## src/rtl/spike_network_arbiter.sv

```systemverilog
// Picks one spike per annealing step (round-robin over active neurons) and broadcasts {code,id}; latency active_neuron+1 cycles.
// Backpressure: scan starts only when all active neurons are in NETWORK; stays in WAIT until they all leave.
module spike_network_arbiter #(
    parameter int TEN_DATA_WIDTH  = 2,
    parameter int NUM_NEURON      = 512,
    parameter int NEURON_ID_WIDTH = 9
) (
    input  logic                                      clk,
    input  logic                                      reset,
    input  logic [NUM_NEURON-1:0]                     en_network_vec,
    input  logic [NUM_NEURON*TEN_DATA_WIDTH-1:0]      spike_vec,
    input  logic [NEURON_ID_WIDTH-1:0]                active_neuron,
    output logic [TEN_DATA_WIDTH+NEURON_ID_WIDTH-1:0] spike_bcast,
    output logic                                      network_done,
    output logic                                      net_busy,
    output logic [NEURON_ID_WIDTH:0]                  fire_count
);

    localparam int IW = NEURON_ID_WIDTH;
    localparam int CW = NEURON_ID_WIDTH + 1;
    localparam int DW = TEN_DATA_WIDTH;

    typedef enum logic [1:0] {
        IDLE = 2'd0,
        SCAN = 2'd1,
        DONE = 2'd2,
        WAIT = 2'd3
    } state_t;

    state_t               state_q;
    logic [IW-1:0]        rr_ptr_q;
    logic [IW-1:0]        act_q;
    logic [IW-1:0]        idx_q;
    logic [CW-1:0]        cnt_q;
    logic [CW-1:0]        cnt_fire_q;
    logic                 found_q;
    logic [DW-1:0]        win_code_q;
    logic [IW-1:0]        win_id_q;
    logic [DW+IW-1:0]     bcast_q;
    logic                 done_q;
    logic [CW-1:0]        fire_count_q;

    logic [NUM_NEURON-1:0] live_mask;
    logic [NUM_NEURON-1:0] held_mask;
    logic                  all_ready;
    logic                  any_held;

    logic [DW-1:0]        code;
    logic                 legal;
    logic                 take;
    logic                 found_d;
    logic [DW-1:0]        win_code_d;
    logic [IW-1:0]        win_id_d;
    logic [CW-1:0]        cnt_fire_d;
    logic [CW-1:0]        cnt_d;
    logic                 last_visit;
    logic [CW-1:0]        idx_inc;
    logic [IW-1:0]        idx_d;
    logic [CW-1:0]        win_inc;
    logic [IW-1:0]        rr_ptr_d;
    logic [IW-1:0]        scan_start;

    // Live count gates entry; the latched count governs the scan and the WAIT exit.
    always_comb begin
        live_mask = '0;
        held_mask = '0;
        for (int i = 0; i < NUM_NEURON; i++) begin
            live_mask[i] = (i < 32'(active_neuron));
            held_mask[i] = (i < 32'(act_q));
        end
    end

    assign all_ready = &(en_network_vec | ~live_mask);
    assign any_held  = |(en_network_vec & held_mask);

    assign code  = spike_vec[idx_q*DW +: DW];
    assign legal = (code == DW'(1)) || (code == DW'(2));
    assign take  = legal && !found_q;

    assign found_d    = found_q | legal;
    assign win_code_d = take ? code  : win_code_q;
    assign win_id_d   = take ? idx_q : win_id_q;
    assign cnt_fire_d = legal ? cnt_fire_q + 1'b1 : cnt_fire_q;

    assign cnt_d      = cnt_q + 1'b1;
    assign last_visit = (cnt_d == {1'b0, act_q});

    assign idx_inc = {1'b0, idx_q} + 1'b1;
    assign idx_d   = (idx_inc == {1'b0, act_q}) ? '0 : idx_inc[IW-1:0];

    assign win_inc  = {1'b0, win_id_q} + 1'b1;
    assign rr_ptr_d = (win_inc == {1'b0, act_q}) ? '0 : win_inc[IW-1:0];

    // A pointer left over from a larger array would never hit the wrap point.
    assign scan_start = (rr_ptr_q >= active_neuron) ? '0 : rr_ptr_q;

    always_ff @(posedge clk) begin
        if (reset) begin
            state_q      <= IDLE;
            rr_ptr_q     <= '0;
            act_q        <= '0;
            idx_q        <= '0;
            cnt_q        <= '0;
            cnt_fire_q   <= '0;
            found_q      <= 1'b0;
            win_code_q   <= '0;
            win_id_q     <= '0;
            bcast_q      <= '0;
            done_q       <= 1'b0;
            fire_count_q <= '0;
        end else begin
            case (state_q)
                IDLE: begin
                    done_q <= 1'b0;
                    if (all_ready && (active_neuron != '0)) begin
                        state_q    <= SCAN;
                        act_q      <= active_neuron;
                        idx_q      <= scan_start;
                        cnt_q      <= '0;
                        cnt_fire_q <= '0;
                        found_q    <= 1'b0;
                    end
                end
                SCAN: begin
                    idx_q      <= idx_d;
                    cnt_q      <= cnt_d;
                    cnt_fire_q <= cnt_fire_d;
                    found_q    <= found_d;
                    win_code_q <= win_code_d;
                    win_id_q   <= win_id_d;
                    // Outputs are loaded from the final visit's next-state so they are valid throughout DONE.
                    if (last_visit) begin
                        state_q      <= DONE;
                        done_q       <= 1'b1;
                        fire_count_q <= cnt_fire_d;
                        bcast_q      <= found_d ? {win_code_d, win_id_d} : '0;
                    end
                end
                DONE: begin
                    done_q  <= 1'b0;
                    state_q <= WAIT;
                    if (found_q) begin
                        rr_ptr_q <= rr_ptr_d;
                    end
                end
                WAIT: begin
                    if (!any_held) begin
                        state_q <= IDLE;
                    end
                end
                default: begin
                    state_q <= IDLE;
                    done_q  <= 1'b0;
                end
            endcase
        end
    end

    assign spike_bcast  = bcast_q;
    assign network_done = done_q;
    assign net_busy     = (state_q != IDLE);
    assign fire_count   = fire_count_q;

endmodule
```

## config.mk

```make
export PLATFORM = ihp-sg13g2
export DESIGN_NAME = spike_network_arbiter
export DESIGN_NICKNAME = d
export VERILOG_FILES = /design/src/rtl/spike_network_arbiter.sv
export SDC_FILE = /design/constraint.sdc
export NUM_CORES = 2
export LEC_CHECK = 0
export BUFFER_PORTS_ARGS = -buffer_cell sg13g2_buf_2
export CELL_PAD_IN_SITES_DETAIL_PLACEMENT = 1
export CELL_PAD_IN_SITES_GLOBAL_PLACEMENT = 1
export CORE_AREA = 18 18 516 519
export CTS_CLUSTER_DIAMETER = 100
export DETAILED_ROUTE_END_ITERATION = 16
export DIE_AREA = 0 0 534 537
export GPL_TIMING_DRIVEN = 0
export MAX_ROUTING_LAYER = Metal4
export PLACE_DENSITY_LB_ADDON = 0.2
export SLEW_MARGIN = 20
export SYNTH_ARGS = -nofsm -noshare
export SYNTH_HDL_FRONTEND = slang
export SYNTH_SLANG_ARGS = --single-unit
export TNS_END_PERCENT = 10
```

## constraint.sdc

```tcl
create_clock -name clk -period 3.95 [get_ports clk]
set_clock_uncertainty 0.1 [all_clocks]
set_input_delay 0.395 -clock clk [delete_from_list [all_inputs] [get_ports clk]]
set_output_delay 0.395 -clock clk [all_outputs]
set_load 0.02 [all_outputs]
```

==> metrics.yaml <==
routing:
  drtIter0Drc: 10900
  drtPass1Iterations: 12
  drt-total-wl_mm: 552
  viasPerCell: 8.73
  route.metal4.wl_mm: 79.5
  wl_metal2_mm: 202
  vias: 53500
  wl_metal3_mm: 270
  wl_per_cell_um: 89.9
  ant_nets: 0
  drc: 0
pwr:
  swShare_pct: 38.0
  p_leak_uw: 11.0
  switchingPower_uw: 1570
  p_int_uw: 2550
  clockPowerShare_pct: 23.5
  power.density_nw_per_um2: 59.1
  max-vdd-ir-drop_mv: 6.71
  power_frac_seq_pct: 27.8
  power_frac_comb_pct: 48.7
die:
  row_count: 132
  die_w_um: 534
  nWellTaps: 0
  dieArea_sq_um: 287000
  die_h_um: 537
  boundaryPins: 1570
  start_util_pct: 20.2
  core_sq_um: 248000
worst_setup_path:
  rr_worst_depth: 17
  cpPeakStageDelay_ns: 0.67
  critPathCaptureType: "register"
  crit_buf_inv: 6
  r2r-end: "state_q[1]"
  path_class: "reg2reg"
  rrSetupSlack_ns: -0.27
  cp_max_fo: 8
  crit_top_cell: "buf_1"
  r2r_start: "act_q[1]"
  cp-start-kind: "register"
  crit_family: "simple AND/OR/NAND/NOR gates"
  arrival_ns: 4.22
  slowest_stage: "nand2_1"
  cp_cell_sequence: "buf_1 -> buf_4 -> buf_1 -> nand2_1 -> buf_1 -> buf_1 -> nand2_1 -> o21ai_1 -> a21oi_1 -> or4_1 -> or4_1 -> nor4_1 -> nand4_1 -> nor4_2 -> buf_8 -> nand2b_1 -> a21oi_1"
  crit_required_ns: 3.95
sta:
  tightestPinTransition_ns: 1.04
  fmax_mhz: 237
  fin_ws_ns: -0.268
  grt_setup_unrepaired: "true"
  fanout_violations: 1
  tns_ns: -6.53
  slew_headroom_pct: 58.6
  final-setup-viol-count: 40
  post-route-min-period_ns: 4.22
  finalCritPeriodShare_pct: 107
  drv_slew: 0
  finalHoldViolCount: 0
worst_hold_path:
  holdPathEnd: "fire_count[3]"
  hp-start: "fire_count[3]"
  hold_depth: 2
  min_path_type: "reg2reg"
synth:
  post-synth-top-area-cell: "mux4_1"
  synth.distinct_cells: 41
  synthFlopType: "dfrbpq_1"
  syn_area_sq_um: 50200
  synth_top_area_share_pct: 18.8
  synth_cells: 4074
  synth-seq-area-share_pct: 8.09
  synth.area.top_cells: "mux4_1 (19%), o21ai_1 (10%), dfrbpq_1 (8.1%)"
  avgSynthCellArea_sq_um: 12.3
  yosysWarnings: 1
  synth-seq-cells: 83
global_routing:
  grt_usage_pct: 32.5
  grt_max_degree: 17
  first_global_vias: 47500
  grt_overflow: 0
  grt_pass1_wl_mm: 662
  antenna_found_initial: 35
place:
  place_congestion: 0.986
  hpwl_mm: 476
  post-place-cells: 6049
  pre_cts_ws_ns: -1.55
  io_buffers: 1545
cts:
  insertion_delay_ns: 0.22
  cts_tree: "built"
  cts-buffers-inserted: 17
  cts_buffer_depth: 2
  htree_levels: 4
  clkSinkCount: 83
  clk_pin_slew_ns: 0.03
  cts_root_buf: "buf_16"
cells_and_area:
  nFillCells: 19300
  layout-drive-gt1-share_pct: 35.2
  seq_area_sq_um: 4070
  fin_cells: 6134
  syn2layout_area_growth_pct: 38.9
  multi_input_area_sq_um: 39100
  fin_nets: 7647
status:
  outcome: "finished, violations left"
  violations: "fanout limit, setup timing"
flow_run:
  max_cap_violations: 0
==> layout make-up <==
cell class	count	area share, %
tie cells	83	0.863
clock buffers	17	1.10
plain buffers	560	9.15
inverters	197	1.56
repair buffers	1926	25.2
multi-input cells	3232	56.0
diodes	23	0.179
flip-flops and latches	83	5.82
clock inverters	13	0.101
==> synth_stat cells, drive strengths merged (9+ instances only) <==
| cell type | number |
|---|---|
| buf | 561 |
| o21ai | 559 |
| a21oi | 401 |
| nor2 | 312 |
| nand2 | 268 |
| mux4 | 248 |
| a22oi | 214 |
| inv | 197 |
| nand3 | 146 |
| a221oi | 129 |
| nand2b | 120 |
| nor3 | 116 |
| nor4 | 107 |
| nand4 | 95 |
| a21o | 94 |
| dfrbpq | 83 |
| and2 | 77 |
| mux2 | 67 |
| or2 | 67 |
| nor2b | 66 |
| and4 | 30 |
| nand3b | 29 |
| or3 | 25 |
| xnor2 | 23 |
| or4 | 20 |
| and3 | 10 |
| xor2 | 9 |
==> layer usage <==
| layer | vias up | part of all wire, % | track usage, % |
|---|---|---|---|
| Metal5 | - | 0 | - |
| Metal4 | 0 | 14 | 4.85 |
| Metal3 | 6728 | 49 | 42.0 |
| Metal2 | 27400 | 37 | 48.2 |
| Metal1 | 19400 | - | - |
==> stage by stage <==
stage	cell area (sq um)	util [%]	hold slack, ns	total power, uW
CTS	69000	27.8	0.204	3910
global route	69800	28.1	0.224	4120
floorplan	50800	-	0.181	1730
finish	69800	28.1	0.201	4120
global placement	64900	26.1	0.187	2860
detailed placement	67400	27.1	0.195	2940
==> what timing repair did <==
action                     in CTS  in global routing
setup endpoints to repair      73                 62
hold endpoints to repair        0                  0
setup buffers                  19                 14
pin swaps                      26                 38
resized for setup             159                116
hold buffers                    0                  0
==> worst register-to-register path: cells and delay by family (launching register included) <==
family	cells	stage delay, ns
compound gates	3	0.61
buf+inv	6	1.16
simple gates	8	2.08
flops	1	0.16
==> sequential cells by signal, indices dropped and copies added, names as in the netlist <==
name / flops
spike_bcast: 11
cnt_fire_q: 10
cnt_q: 10
fire_count: 10
act_q: 9
idx_q: 9
rr_ptr_q: 9
win_id_q: 9
state_q: 2
win_code_q: 2
found_q: 1
network_done: 1
==> cells by family (layout without fill, tap and decap cells) <==
logic type	Yosys count	after routing	share of synthesized area, %
simple gates	1488	1488	26.9
compound gates	1397	1397	28.1
xor+xnor	32	32	0.925
buf+inv	758	2713	14.7
flops	83	83	8.09
mux	315	315	21.2
other cells	1	106	0.0144
==> worst max path at each step <==
stage | startpoint | to | slack (ns) | cells after the start
2_1_floorplan | active_neuron[4] | act_q[5] | 1.38 | 16
3_3_place_gp | active_neuron[1] | idx_q[0] | -0.70 | 17
3_5_place_dp | active_neuron[4] | idx_q[0] | -1.55 | 24
4_1_cts | act_q[1] | state_q[1] | -0.003 | 17
5_1_grt | active_neuron[8] | act_q[6] | -0.02 | 19
6_report | act_q[1] | state_q[1] | -0.27 | 17
==> layout by cell type, fill, tap and decap left out, drive strengths merged, types with 77 or more instances in the layout <==
cell type     n
a21oi       401
nor4        107
nand2b      120
tiehi        83
nand2       268
a21o         94
buf        2503
mux4        248
a221oi      129
inv         210
nor3        116
nand4        95
and2         77
dfrbpq       83
nand3       146
o21ai       559
a22oi       214
nor2        312
==> power by group through the flow <==
stage / registers [uW] / clock network [uW] / logic (uW)
3_5_place_dp: 1160 / 0 / 1780
6_report: 1150 / 970 / 2010
2_1_floorplan: 1160 / 0 / 571
4_1_cts: 1150 / 960 / 1810
3_3_place_gp: 1160 / 0 / 1700
5_1_grt: 1150 / 996 / 1970
(Power assumes the default switching activity.)
